===== config.mk =====
export PLATFORM = asap7
export DESIGN_NAME = alu_arbiter_flat
export DESIGN_NICKNAME = d
export VERILOG_FILES = /design/src/rtl/alu_arbiter_pkg.sv /design/src/rtl/alu_arbiter_if.sv /design/src/rtl/alu_arbiter_rr_arbiter.sv /design/src/rtl/alu_arbiter.sv /design/src/flat_wrapper.sv
export SDC_FILE = /design/constraint.sdc
export NUM_CORES = 1
export LEC_CHECK = 0
export BUFFER_PORTS_ARGS = -buffer_cell BUFx2_ASAP7_75t_R
export CAP_MARGIN = 30
export CORE_ASPECT_RATIO = 0.8
export CORE_MARGIN = 1
export CORE_UTILIZATION = 43
export CORNER = BC
export CTS_CLUSTER_SIZE = 20
export DETAILED_ROUTE_END_ITERATION = 10
export PLACE_DENSITY = 0.8
export SLEW_MARGIN = 20
export SYNTH_ARGS = -nofsm -noshare
export SYNTH_HDL_FRONTEND = slang
export SYNTH_HIERARCHICAL = 1
export SYNTH_MINIMUM_KEEP_SIZE = 0
export SYNTH_SLANG_ARGS = --single-unit

===== constraint.sdc =====
# times in ps, capacitances in fF
create_clock -name clk -period 248 [get_ports clk]
set_input_delay 37.2 -clock clk [delete_from_list [all_inputs] [get_ports clk]]
set_output_delay 37.2 -clock clk [all_outputs]
set_load 5 [all_outputs]

===== src/rtl/alu_arbiter_pkg.sv =====
// rtl/alu_arbiter_pkg.sv - shared ALU function codes, datapath widths and arbiter FSM states
package alu_arbiter_pkg;

    localparam int DATA_W  = 32;
    localparam int SHAMT_W = 5;
    localparam int FUNCT_W = 6;

    localparam logic [FUNCT_W-1:0] FN_SLL = 6'h00;
    localparam logic [FUNCT_W-1:0] FN_SRL = 6'h02;
    localparam logic [FUNCT_W-1:0] FN_ADD = 6'h20;
    localparam logic [FUNCT_W-1:0] FN_SUB = 6'h22;

    typedef enum logic [1:0] {
        ST_IDLE  = 2'd0,
        ST_RUN   = 2'd1,
        ST_DRAIN = 2'd2,
        ST_DONE  = 2'd3
    } state_e;

endpackage


===== src/rtl/alu_arbiter_if.sv =====
// rtl/alu_arbiter_if.sv - requester-side request/response bundle of the ALU arbiter
// master: requester side (drives req_valid and operand fields, sinks grants and responses)
// slave : arbiter side (drives req_ready and rsp_valid/rsp_data/rsp_id)
interface alu_arbiter_if
    import alu_arbiter_pkg::*;
#(
    parameter int NREQ = 4,
    parameter int IDW  = 2
);
    logic [NREQ-1:0]         req_valid;
    logic [NREQ-1:0]         req_ready;
    logic [NREQ*DATA_W-1:0]  req_a;
    logic [NREQ*DATA_W-1:0]  req_b;
    logic [NREQ*SHAMT_W-1:0] req_shamt;
    logic [NREQ*FUNCT_W-1:0] req_funct;
    logic [NREQ-1:0]         rsp_valid;
    logic [DATA_W-1:0]       rsp_data;
    logic [IDW-1:0]          rsp_id;

    modport master (
        output req_valid, req_a, req_b, req_shamt, req_funct,
        input  req_ready, rsp_valid, rsp_data, rsp_id
    );

    modport slave (
        input  req_valid, req_a, req_b, req_shamt, req_funct,
        output req_ready, rsp_valid, rsp_data, rsp_id
    );
endinterface


===== src/rtl/alu_arbiter_rr_arbiter.sv =====
// rtl/alu_arbiter_rr_arbiter.sv - combinational round-robin pick: first request at or after ptr
// req_i   : request vector
// ptr_i   : highest-priority requester this cycle
// grant_o : one-hot grant (zero when nothing requests)
// id_o    : binary index of the granted requester
// valid_o : a grant was made
module rr_arbiter #(
    parameter int NREQ = 4,
    parameter int IDW  = 2
) (
    input  logic [NREQ-1:0] req_i,
    input  logic [IDW-1:0]  ptr_i,
    output logic [NREQ-1:0] grant_o,
    output logic [IDW-1:0]  id_o,
    output logic            valid_o
);
    always_comb begin : pick
        int             idx;
        logic [IDW-1:0] sel;
        idx     = 0;
        sel     = '0;
        grant_o = '0;
        id_o    = '0;
        valid_o = 1'b0;
        // Scan NREQ positions starting at ptr, wrapping modulo NREQ; first hit wins.
        for (int k = 0; k < NREQ; k++) begin
            idx = (int'(ptr_i) + k) % NREQ;
            sel = idx[IDW-1:0];
            if (!valid_o && req_i[sel]) begin
                valid_o      = 1'b1;
                grant_o[sel] = 1'b1;
                id_o         = sel;
            end
        end
    end
endmodule


===== src/rtl/alu_arbiter.sv =====
// rtl/alu_arbiter.sv - round-robin sharing of one pipelined ALU among NREQ tagged requesters
// clk, rst_n          : clock, asynchronous active-low reset
// bus (slave)         : per-requester valid/ready and operand fields, tagged one-hot response
// drain / drain_done  : stop issuing and empty the pipeline / one-cycle pulse once empty
// busy                : any operation in flight
// alu_a/b/shamt/funct : registered operands to the external ALU
// alu_out             : ALU result, ALU_LAT cycles after alu_* change
module alu_arbiter
    import alu_arbiter_pkg::*;
#(
    parameter int NREQ    = 4,
    parameter int IDW     = 2,
    parameter int ALU_LAT = 1
) (
    input  logic               clk,
    input  logic               rst_n,
    alu_arbiter_if.slave       bus,
    input  logic               drain,
    output logic               drain_done,
    output logic               busy,
    output logic [DATA_W-1:0]  alu_a,
    output logic [DATA_W-1:0]  alu_b,
    output logic [SHAMT_W-1:0] alu_shamt,
    output logic [FUNCT_W-1:0] alu_funct,
    input  logic [DATA_W-1:0]  alu_out
);
    state_e               state_q;
    logic [IDW-1:0]       ptr_q;
    logic                 drain_done_q;
    logic [DATA_W-1:0]    alu_a_q;
    logic [DATA_W-1:0]    alu_b_q;
    logic [SHAMT_W-1:0]   alu_shamt_q;
    logic [FUNCT_W-1:0]   alu_funct_q;

    // In-flight tracker: stage k holds ops issued k+1 cycles ago; the last stage lines up with alu_out.
    logic [ALU_LAT:0]           fl_v_q;
    logic [ALU_LAT:0][IDW-1:0]  fl_id_q;

    logic [NREQ-1:0]      grant;
    logic [IDW-1:0]       grant_id;
    logic                 grant_vld;
    logic                 issue_en;
    logic                 hs;
    logic [IDW-1:0]       ptr_d;
    logic [DATA_W-1:0]    sel_a;
    logic [DATA_W-1:0]    sel_b;
    logic [SHAMT_W-1:0]   sel_shamt;
    logic [FUNCT_W-1:0]   sel_funct;
    logic                 last_v;
    logic [IDW-1:0]       last_id;

    rr_arbiter #(
        .NREQ (NREQ),
        .IDW  (IDW)
    ) u_rr (
        .req_i   (bus.req_valid),
        .ptr_i   (ptr_q),
        .grant_o (grant),
        .id_o    (grant_id),
        .valid_o (grant_vld)
    );

    // Gating on rst_n keeps req_ready low while reset is held, even with requests pending.
    // A drain request blocks the grant in the very cycle it arrives.
    assign issue_en      = rst_n && !drain && (state_q == ST_IDLE || state_q == ST_RUN);
    assign bus.req_ready = issue_en ? grant : '0;
    assign hs            = issue_en && grant_vld;
    assign ptr_d         = (grant_id == IDW'(NREQ - 1)) ? '0 : grant_id + 1'b1;

    always_comb begin
        sel_a     = '0;
        sel_b     = '0;
        sel_shamt = '0;
        sel_funct = '0;
        for (int i = 0; i < NREQ; i++) begin
            if (grant_id == IDW'(i)) begin
                sel_a     = bus.req_a[i*DATA_W +: DATA_W];
                sel_b     = bus.req_b[i*DATA_W +: DATA_W];
                sel_shamt = bus.req_shamt[i*SHAMT_W +: SHAMT_W];
                sel_funct = bus.req_funct[i*FUNCT_W +: FUNCT_W];
            end
        end
    end

    assign last_v  = fl_v_q[ALU_LAT];
    assign last_id = fl_id_q[ALU_LAT];

    always_comb begin
        bus.rsp_valid = '0;
        if (last_v) begin
            bus.rsp_valid[last_id] = 1'b1;
        end
    end

    assign bus.rsp_data = last_v ? alu_out : '0;
    assign bus.rsp_id   = last_v ? last_id : '0;

    assign busy       = |fl_v_q;
    assign drain_done = drain_done_q;
    assign alu_a      = alu_a_q;
    assign alu_b      = alu_b_q;
    assign alu_shamt  = alu_shamt_q;
    assign alu_funct  = alu_funct_q;

    always_ff @(posedge clk or negedge rst_n) begin
        if (!rst_n) begin
            state_q      <= ST_IDLE;
            ptr_q        <= '0;
            drain_done_q <= 1'b0;
            alu_a_q      <= '0;
            alu_b_q      <= '0;
            alu_shamt_q  <= '0;
            alu_funct_q  <= '0;
            fl_v_q       <= '0;
            fl_id_q      <= '0;
        end else begin
            fl_v_q  <= {fl_v_q[ALU_LAT-1:0], hs};
            fl_id_q <= {fl_id_q[ALU_LAT-1:0], grant_id};

            if (hs) begin
                alu_a_q     <= sel_a;
                alu_b_q     <= sel_b;
                alu_shamt_q <= sel_shamt;
                alu_funct_q <= sel_funct;
                ptr_q       <= ptr_d;
            end

            drain_done_q <= 1'b0;
            case (state_q)
                ST_IDLE: begin
                    if (drain) begin
                        state_q <= ST_DRAIN;
                    end else if (|bus.req_valid) begin
                        state_q <= ST_RUN;
                    end
                end
                ST_RUN: begin
                    if (drain) begin
                        state_q <= ST_DRAIN;
                    end else if (!(|bus.req_valid) && !busy) begin
                        state_q <= ST_IDLE;
                    end
                end
                ST_DRAIN: begin
                    if (!busy) begin
                        state_q      <= ST_DONE;
                        drain_done_q <= 1'b1;
                    end
                end
                ST_DONE: begin
                    if (!drain) begin
                        state_q <= ST_IDLE;
                    end
                end
                default: state_q <= ST_IDLE;
            endcase
        end
    end
endmodule


===== src/flat_wrapper.sv =====
// flat-port wrapper written by rule: the top's interface ports become plain ports
module alu_arbiter_flat import alu_arbiter_pkg::*;
#(
    parameter int NREQ    = 4,
    parameter int IDW     = 2,
    parameter int ALU_LAT = 1
)
  (clk, rst_n, drain, drain_done, busy, alu_a, alu_b, alu_shamt, alu_funct, alu_out, bus_req_valid, bus_req_a, bus_req_b, bus_req_shamt, bus_req_funct, bus_req_ready, bus_rsp_valid, bus_rsp_data, bus_rsp_id);
  alu_arbiter_if #(.NREQ(NREQ), .IDW(IDW)) bus_i ();
  input  logic clk;
  input  logic rst_n;
  input  logic drain;
  output logic drain_done;
  output logic busy;
  output logic [DATA_W-1:0] alu_a;
  output logic [DATA_W-1:0] alu_b;
  output logic [SHAMT_W-1:0] alu_shamt;
  output logic [FUNCT_W-1:0] alu_funct;
  input  logic [DATA_W-1:0] alu_out;
  input wire logic [$bits(bus_i.req_valid)-1:0] bus_req_valid;
  input wire logic [$bits(bus_i.req_a)-1:0] bus_req_a;
  input wire logic [$bits(bus_i.req_b)-1:0] bus_req_b;
  input wire logic [$bits(bus_i.req_shamt)-1:0] bus_req_shamt;
  input wire logic [$bits(bus_i.req_funct)-1:0] bus_req_funct;
  output wire logic [$bits(bus_i.req_ready)-1:0] bus_req_ready;
  output wire logic [$bits(bus_i.rsp_valid)-1:0] bus_rsp_valid;
  output wire logic [$bits(bus_i.rsp_data)-1:0] bus_rsp_data;
  output wire logic [$bits(bus_i.rsp_id)-1:0] bus_rsp_id;
  assign bus_i.req_valid = bus_req_valid;
  assign bus_i.req_a = bus_req_a;
  assign bus_i.req_b = bus_req_b;
  assign bus_i.req_shamt = bus_req_shamt;
  assign bus_i.req_funct = bus_req_funct;
  assign bus_req_ready = bus_i.req_ready;
  assign bus_rsp_valid = bus_i.rsp_valid;
  assign bus_rsp_data = bus_i.rsp_data;
  assign bus_rsp_id = bus_i.rsp_id;
  alu_arbiter #(.NREQ(NREQ), .IDW(IDW), .ALU_LAT(ALU_LAT)) u_core (.clk(clk), .rst_n(rst_n), .bus(bus_i), .drain(drain), .drain_done(drain_done), .busy(busy), .alu_a(alu_a), .alu_b(alu_b), .alu_shamt(alu_shamt), .alu_funct(alu_funct), .alu_out(alu_out));
endmodule

==> reports/results.ini, run 1 <==
[status]
status=finished with violations
violations=setup timing

[synth]
synthFlopType=DFFASRHQNx1
yosysUniqueCellTypes=27
syn_area_sq_um=106.4
yosys_warnings=34
postSynthCellCount=939
postSynthAreaPerCell_sq_um=0.1133
yosysSeqAreaShare_pct=30.63
async_flop_share_pct=100.0
synth-seq-cells=86

[sta]
rsz0062_at_grt=true
period_minus_slack_ps=260.4
setup_viol=67
final.setup.tns_ps=-404.8
final.period_utilization_pct=105.0
tightest_slew_ps=143.3
slew_headroom_pct=55.23
hold_viol=0
clock_skew_ps=3.432
drv_slew=0
fmax_mhz=3840
layout_setup_ws_ps=-12.40

[drt]
first_pass_iters=4
first_iter_violations=266
drtAntennaViolNets=0
vias=10678
finalWirelength_um=3390
wl_m2_um=1178
via_per_inst=6.707
drc=0
wire_per_inst_um=2.129
dr_wl_m4_um=590
m3WireLength_um=1341

[critical_path]
path_cells=INVx1 > BUFx6f > BUFx6f > NAND2x2 > AO21x1 > OA211x2 > BUFx6f > BUFx12f > OA211x2 > OR3x1 > OAI21x1
cp_max_fo=32
endpoint_kind=flop
cp_common_cell=BUFx6f
cp.arrival_ps=296
critical_path.startpoint_type=flop
crit_type=reg -> reg
required_ps=284
cpMaxStageDelayCell=DFFASRHQNx1
cpPeakStageDelay_ps=45

[global_route]
grt_max_degree=87
grt_pass1_wl_um=4976
grt_usage_pct=12.38
globalRoute.totalOverflow=0
grt_pass1_vias=9548

[layout]
final_nets=1824
fin_area_sq_um=149.4
area_delta_synth_final_pct=40.43
multiInputGateArea_sq_um=54.24
antennaDiodeCount=0
drive_gt1_share_pct=50.34
fillers=1348
seq_area_sq_um=32.60

[die]
start_util_pct=44.04
die_y_um=16.07
die_x_um=19.59
dieArea_sq_um=314.8
num_io_pins=458
core_sq_um=241.7
fp-row-count=51

[power_and_ir_drop]
leakage_uw=0.08183
power_density_nw_per_um2=27240
peakVddDrop_uv=8548

[placement]
dp_slack_ps=2.106
dpl_cell_area_sq_um=142.9
port_buffers=457
gp_congestion=0.6228
dp_hpwl_um=2688

[clocking]
clk_path_buf_depth=2
insertion_delay_ps=49
clk_pin_slew_ps=21
htree_levels=3
cts_buffers=9
cts_tree=built
clockRootBuffer=BUFx4
clkSinkCount=86

[run]
max-cap-violations=0

[hold_path]
min_path_type=in -> reg

[final timing paths]
check,from,end,slack [ps],cells after the start
max in group asynchronous,rst_n,u_core/alu_b[30],189,2
setup reg to reg,u_core/ptr_q[1],u_core/alu_a[22],-12,11
min in group asynchronous,rst_n,u_core/alu_b[7],14,2
setup / recovery,u_core/ptr_q[1],u_core/alu_a[22],-12,11
hold / removal,drain,u_core/state_q[1],14,3
hold reg to reg,u_core/fl_id_q[1],u_core/last_id[1],31,1
[layout make-up]
class                           count  share of cell area, %
Clock buffer                       12                 0.9659
Clock inverter                      4                 0.2341
Inverter                          245                  7.288
Multi-Input combinational cell    533                  36.29
Sequential cell                    86                  21.81
Tap cell                          102                  1.990
Tie cell                           86                  2.517
Timing Repair Buffer              524                  28.90
[where the power goes]
part	switching (uW)	internal, uW
Combinational	1380	1250
Sequential	214	882
Clock	192	151
Total	1790	2280
[registers in the layout (all words and copies together), names as in the netlist]
register	cells
u_core/fl_id_q	2
u_core/fl_v_q	2
u_core/drain_done	1
u_core/state_q	2
u_core/alu_funct	6
u_core/alu_a	32
u_core/alu_b	32
u_core/ptr_q	2
u_core/last_id	2
u_core/alu_shamt	5
[Yosys cell counts (5+ instances only)]
master       count  area, sq um
NAND2x1        154        13.47
BUFx2           44        3.208
AO21x1          11       0.9623
OR3x1           77        6.736
OAI21x1         76        8.865
BUFx12f         14        3.674
AND2x2          40        3.499
OA211x2        153        17.85
BUFx6f          14        2.041
OA21x2           5       0.5103
INVx1          241        10.54
DFFASRHQNx1     86        32.60
[routing by layer]
metal,share of wire (%),track usage [%],vias up
M1,-,-,4001
M6,0.059,0,0
M5,8.2,5.898,6
M4,17,6.592,274
M3,40,20.66,1117
M2,35,28.58,5280
M7,0,0,-
[repair_timing]
item	4_1_cts	5_1_grt
gates resized for setup	20	40
endpoints found under the setup margin	16	90
pin swaps	20	22
endpoints found under the hold margin	1	0
hold buffers	1	0
setup buffers	3	8
cloned	0	7
[cell usage in the layout (no fill, tap or decap), types with 2 or more instances in the layout]
master	netlist	layout
AND2x2	40	37
AND2x4	0	3
AND3x1	3	3
AO21x1	11	11
BUFx12f	14	14
BUFx2	44	454
BUFx3	2	23
BUFx4	0	13
BUFx4f	0	8
BUFx6f	14	21
BUFx8	0	3
DFFASRHQNx1	86	86
INVx1	241	241
INVx3	0	3
INVx4	0	2
NAND2x1	154	150
NAND2x2	1	5
NOR2x1	3	3
OA211x2	153	153
OA21x2	5	5
OAI21x1	76	76
OR3x1	77	77
OR4x1	3	2
TIEHIx1	1	86
[worst max-delay path, delay by kind of cell, from the launching register on]
kind | cells | cell delay, ps
flops | 1 | 45
compound gates | 4 | 86
buf+inv | 5 | 74
simple gates | 2 | 30
[cells by family after synthesis]
| family | after synthesis | share of synthesized area, % |
|---|---|---|
| and+or+nand+nor | 282 | 23.29 |
| DFF | 86 | 30.63 |
| xor gates and xnor gates | 1 | 0.1507 |
| other | 1 | 0.04110 |
| AOI/OAI and AO/OA | 250 | 27.13 |
| buffers and inverters | 319 | 18.76 |
[stage by stage]
step           util [%]  total power (uW)  std cells  hold slack [ps]
3_5_place_dp      59.12              3541       1558            31.10
5_1_grt           61.84              4193       1592            9.815
6_report          61.84              4070       1592            13.74
2_1_floorplan         -              3021       1024            20.30
3_3_place_gp      59.12              3519       1558            30.95
4_1_cts           60.46              3936       1578            10.79
(Power assumes the default switching activity.)
==> run 2: changes to the inputs <==
--- a/config.mk
+++ b/config.mk
@@ -5,15 +5,16 @@
 export SDC_FILE = /design/constraint.sdc
 export NUM_CORES = 1
 export LEC_CHECK = 0
-export BUFFER_PORTS_ARGS = -buffer_cell BUFx2_ASAP7_75t_R
 export CAP_MARGIN = 30
 export CORE_ASPECT_RATIO = 0.8
 export CORE_MARGIN = 1
-export CORE_UTILIZATION = 43
+export CORE_UTILIZATION = 53
 export CORNER = BC
 export CTS_CLUSTER_SIZE = 20
 export DETAILED_ROUTE_END_ITERATION = 10
-export PLACE_DENSITY = 0.8
+export DONT_BUFFER_PORTS = 1
+export PLACE_DENSITY = 0.73
+export SKIP_LAST_GASP = 1
 export SLEW_MARGIN = 20
 export SYNTH_ARGS = -nofsm -noshare
 export SYNTH_HDL_FRONTEND = slang
==> reports/results.ini, run 2 (same netlist as run 1, synthesis figures left out) <==
[clocking]
clockRootBuffer=BUFx4
clkSinkCount=86
cts_buffers=9
insertion_delay_ps=48
clk_pin_slew_ps=20
htree_levels=3
clk_path_buf_depth=2
cts_tree=built

[placement]
place_inst=1077
gp_congestion=0.5859
dp_slack_ps=1.355
dp_hpwl_um=2263
port_buffers=0

[critical_path]
critical_path.startpoint_type=flop
reg2reg_from=u_core/ptr_q[1]
cpMaxStageDelayCell=DFFASRHQNx1
cp_num_buf_inv=5
required_ps=282
reg2reg_to=u_core/alu_b[10]
cp_max_fo=42
endpoint_kind=flop
cp.arrival_ps=298
reg2regPathDepth=11
path_cells=INVx1 > BUFx6f > INVx8 > NAND2x2 > AO21x1 > OA211x2 > INVx2 > BUFx12f > OA211x2 > OR3x1 > OAI21x1
cp_common_cell=OA211x2
critPathCapture=u_core/alu_b[10]
regToRegSetupSlack_ps=-15
startpoint=u_core/ptr_q[1]
path_depth=11
crit_type=reg -> reg
cp_top_family=compound AO/OA/AOI/OAI gates
cpPeakStageDelay_ps=45

[power_and_ir_drop]
p_int_uw=1832
peakVddDrop_uv=9156
power_density_nw_per_um2=31000
power_switching_uw=1609
pwr-share-comb_pct=59.0
clockPowerShare_pct=9.1
p_seq_share_pct=31.9
leakage_uw=0.05612
switching_share_pct=46.75

[die]
die_y_um=14.67
start_util_pct=54.34
core_sq_um=195.8
dieArea_sq_um=261.8
num_io_pins=458
die_x_um=17.84
fp-row-count=46

[sta]
drv_slew=0
tightest_slew_ps=195.8
rsz0062_at_grt=true
fmax_mhz=3800
slew_headroom_pct=38.80
hold_viol=0
setup_viol=56
period_minus_slack_ps=263.1
final.period_utilization_pct=106.1
clock_skew_ps=3.074
layout_setup_ws_ps=-15.13

[drt]
first_iter_violations=304
wl_m2_um=990
dr_wl_m4_um=491
first_pass_iters=4
finalWirelength_um=2844
m3WireLength_um=1080
drc=0
wire_per_inst_um=2.588
vias=8564
drtAntennaViolNets=0
via_per_inst=7.793

[global_route]
grt_usage_pct=12.47
grt_pass1_vias=7702
grt_pass1_wl_um=4155
grt_max_degree=87
globalRoute.totalOverflow=0

[layout]
drive_gt1_share_pct=26.12
fin_cells=1099
utilization_pct=56.69
antennaDiodeCount=0
final_nets=1342
area_delta_synth_final_pct=4.316
mostFrequentLayoutCell=INVx1
final_cell_mix=241 x INVx1, 154 x NAND2x1, 153 x OA211x2

[hold_path]
min_from=drain
min_path_type=in -> reg
min_path_cells=3

[status]
status=finished with violations
violations=setup timing

[run]
max-cap-violations=0

==> run 2: metal layers <==
metal / vias to the layer above / share of wire [%] / GRT usage (%)
M7: - / 0 / 0
M6: 0 / 0 / 0
M5: 0 / 9.9 / 6.451
M4: 268 / 17 / 7.922
M3: 892 / 38 / 19.79
M2: 4368 / 35 / 28.28
M1: 3036 / - / -
==> run 2: repair_timing <==
item / 4_1_cts / 5_1_grt
pin swaps: 2 / 9
hold endpoints to repair: 87 / 2
endpoints found under the setup margin: 41 / 76
setup buffers: 1 / 0
gates cloned: 0 / 0
hold buffers: 4 / 2
==> run 2: cell type report <==
cell class              instances  area (sq um)
tie cells                      86         3.762
fillers                      1102         84.83
multi-input cells             533         53.89
repair buffers                 42         5.672
inverters                     245         10.88
clock inverters                 3        0.2333
flip-flops and latches         86         32.60
well taps                      92         2.683
clock buffers                  12         1.298
==> run 2: worst min-delay path by stage <==
stage	endpoint	slack [ps]
after CTS	u_core/state_q[0]	0.4
after detailed placement	u_core/alu_funct[2]	27
after global placement	u_core/alu_funct[2]	25
after floorplan	u_core/alu_a[0]	20
final	u_core/state_q[0]	5
after global routing	u_core/state_q[0]	2
==> run 2: metrics by stage <==
stage	hold slack, ps	setup TNS [ps]	power, uW	area (sq um)
global placement	25.35	0	3088	108.3
floorplan	20.30	0	3021	110.1
finish	5.005	-345.1	3441	111.0
CTS	0.3599	-8.364	3425	110.4
detailed placement	27.35	0	3100	108.3
global route	1.796	-682.5	3551	111.0
==> run 2: power groups by stage <==
stage	sequential [uW]	clock (uW)	combinational, uW
6_report	1100	313	2030
4_1_cts	1100	319	2010
5_1_grt	1120	330	2110
3_5_place_dp	1110	0	1990
2_1_floorplan	1080	0	1940
3_3_place_gp	1110	0	1980
==> run 2: worst reg2reg max path, stage by stage (launching register included) <==
cell and delay (ps):
DFFASRHQNx1 45, INVx1 11, BUFx6f 17, INVx8 7, NAND2x2 9, AO21x1 13, OA211x2 28, INVx2 15
BUFx12f 18, OA211x2 56, OR3x1 24, OAI21x1 7
==> run 3: changes to the inputs <==
--- a/config.mk
+++ b/config.mk
@@ -8,16 +8,12 @@
 export CAP_MARGIN = 30
 export CORE_ASPECT_RATIO = 0.8
 export CORE_MARGIN = 1
-export CORE_UTILIZATION = 53
+export CORE_UTILIZATION = 25
 export CORNER = BC
 export CTS_CLUSTER_SIZE = 20
 export DETAILED_ROUTE_END_ITERATION = 10
 export DONT_BUFFER_PORTS = 1
-export PLACE_DENSITY = 0.73
 export SKIP_LAST_GASP = 1
-export SLEW_MARGIN = 20
 export SYNTH_ARGS = -nofsm -noshare
 export SYNTH_HDL_FRONTEND = slang
-export SYNTH_HIERARCHICAL = 1
-export SYNTH_MINIMUM_KEEP_SIZE = 0
 export SYNTH_SLANG_ARGS = --single-unit
==> reports/results.ini, run 3 <==
[status]
status=finished, final reports clean

[critical_path]
cp.arrival_ps=277
cp_max_fo=29
endpoint_kind=flop
critical_path.startpoint_type=flop
cp_top_family=compound AO/OA/AOI/OAI gates
cpPeakStageDelay_ps=43
cpMaxStageDelayCell=DFFASRHQNx1
cp_num_buf_inv=4
required_ps=277
crit_type=reg -> reg
path_cells=BUFx3 > AND2x4 > AO21x1 > AO221x2 > INVx5 > BUFx6f > BUFx12f > AND3x1 > OR2x2 > OA22x2

[placement]
dp_hpwl_um=2436
port_buffers=0
gp_congestion=0.5655
place_inst=870

[synth]
syn_area_sq_um=90.88
yosys.area.top_type_share_pct=35.87
synth_top_area_cell=DFFASRHQNx1
yosys-top-cells-count=159 x AND3x1, 91 x INVx1, 86 x DFFASRHQNx1, 76 x AO221x1
yosysUniqueCellTypes=26
postSynthCellCount=696
yosysSeqAreaShare_pct=35.87
synth.area.top_cells=DFFASRHQNx1 36%, AND3x1 15%, AO221x1 12%
synth-seq-cells=86
async_flop_share_pct=100.0
postSynthAreaPerCell_sq_um=0.1306
synth.most_common_cell=AND3x1
yosys_warnings=1
synthFlopType=DFFASRHQNx1

[clocking]
cts_tree=built
htree_levels=3
cts_buffers=9
insertion_delay_ps=43
clkSinkCount=86
clockRootBuffer=BUFx8
clk_pin_slew_ps=13
clk_path_buf_depth=2

[drt]
vias=7494
wire_per_inst_um=3.483
finalWirelength_um=3135
wl_m2_um=959
m3WireLength_um=1265
via_per_inst=8.327
drc=0
dr_wl_m4_um=557
first_iter_violations=167
drtAntennaViolNets=0
first_pass_iters=4

[hold_path]
min_path_type=in -> async

[die]
die_x_um=23.32
core_sq_um=356.2
die_y_um=19.05
start_util_pct=25.52
fp-row-count=62
num_io_pins=458
dieArea_sq_um=444.2

[sta]
drv_slew=0
setup_viol=0
period_minus_slack_ps=247.8
rsz0062_at_grt=true
clock_skew_ps=1.844
final.setup.tns_ps=0
final.period_utilization_pct=99.91
hold_viol=0
slew_headroom_pct=25.51
fmax_mhz=4036
tightest_slew_ps=238.4

[global_route]
grt_usage_pct=8.009
globalRoute.totalOverflow=0
grt_pass1_vias=6863
grt_max_degree=87
grt_pass1_wl_um=4254

[layout]
fillers=1639
final_nets=1111
antennaDiodeCount=0
mostFrequentLayoutCell=AND3x1
area_delta_synth_final_pct=10.97
fin_cells=900
drive_gt1_share_pct=34.02
final_cell_mix=156 x AND3x1, 89 x INVx1, 86 x DFFASRHQNx1, 86 x TIEHIx1

[run]
max-cap-violations=0

[power_and_ir_drop]
leakage_uw=0.05177
peakVddDrop_uv=7793
power_uw=3504
power_density_nw_per_um2=34750

[run 3: changes by cell type in the layout (fill, tap and decap cells not counted), moves of 8 or more]
| cell | previous run | this run |
|---|---|---|
| AND3x1 | 3 | 156 |
| AO221x1 | 0 | 75 |
| BUFx3 | 7 | 29 |
| BUFx4 | 9 | 1 |
| BUFx6f | 24 | 12 |
| BUFx8 | 1 | 11 |
| INVx1 | 241 | 89 |
| NAND2x1 | 154 | 3 |
| OA211x2 | 153 | 2 |
| OA22x2 | 1 | 75 |
| OAI21x1 | 76 | 2 |
| OR2x2 | 0 | 75 |
| OR3x1 | 77 | 2 |
[run 3: final timing paths]
path / end / depth (start not counted) / slack [ps] / startpoint
hold reg to reg: u_core.last_id[0] / 1 / 32 / u_core.fl_id_q[0]
max in group asynchronous: u_core.alu_b[6] / 2 / 162 / rst_n
setup / recovery: u_core.alu_b[14] / 10 / 0.2 / u_core.ptr_q[1]
min in group clk: u_core.state_q[1] / 2 / 7 / drain
setup reg to reg: u_core.alu_b[14] / 10 / 0.2 / u_core.ptr_q[1]
hold / removal: u_core.alu_b[23] / 2 / 7 / rst_n
[run 3: area by class of cell]
cell class                 instances  area, sq um  share of cell area (%)
multi-input combinational        449        48.96                   48.55
sequential                        86        32.60                   32.33
timing repair buffer              48        5.351                   5.306
inverter                          92        4.112                   4.077
tie                               86        3.762                   3.730
tap                              124        3.616                   3.585
clock buffer                      13        2.289                   2.270
clock inverter                     2       0.1604                  0.1590
[run 3: report_power, final]
| group | total (uW) | switching [uW] | internal (uW) |
|---|---|---|---|
| sequential | 1010 | 86.1 | 926 |
| clock | 437 | 191 | 245 |
| combinational | 2060 | 1240 | 815 |
| total | 3500 | 1520 | 1990 |
[run 3: worst reg2reg max path, delay by kind of cell, from the launching register on]
family	cells	stage delay, ps
AOI/OAI and AO/OA	3	65
buffers and inverters	4	60
DFF	1	43
and+or+nand+nor	3	66
[run 3: cell families (layout without fill, tap and decap cells)]
logic type	count (synthesis)	count (layout)	synth area share [%]
flops	86	86	35.87
compound gates	166	166	25.94
buf+inv	160	155	10.73
simple gates	283	283	27.40
other cells	1	86	0.04813
[run 3: what timing repair did]
item                       CTS  global route
hold endpoints to repair    87             0
setup endpoints to repair    3             2
setup buffers               10             3
pin swaps                    2             5
hold buffers                 3             0
gates cloned                 0             1
[run 3: per-layer routing]
metal / part of all wire, % / vias up / GRT usage (%)
M4: 18 / 313 / 6.585
M7: 0 / - / 0
M5: 11 / 0 / 4.966
M2: 31 / 3856 / 14.90
M6: 0 / 0 / 0
M3: 40 / 768 / 13.70
M1: - / 2557 / -
[run 3: stage by stage]
| stage | hold WS, ps | area, sq um | util, % | setup WS [ps] |
|---|---|---|---|---|
| after floorplan | 20.30 | 94.60 | - | 13.89 |
| after global placement | 23.05 | 96.23 | 27.02 | 22.09 |
| after detailed placement | 22.14 | 96.23 | 27.02 | 18.29 |
| after CTS | 3.102 | 100.3 | 28.16 | 1.737 |
| after global routing | 3.291 | 100.9 | 28.32 | -1.553 |
| final | 6.807 | 100.9 | 28.32 | 0.2267 |
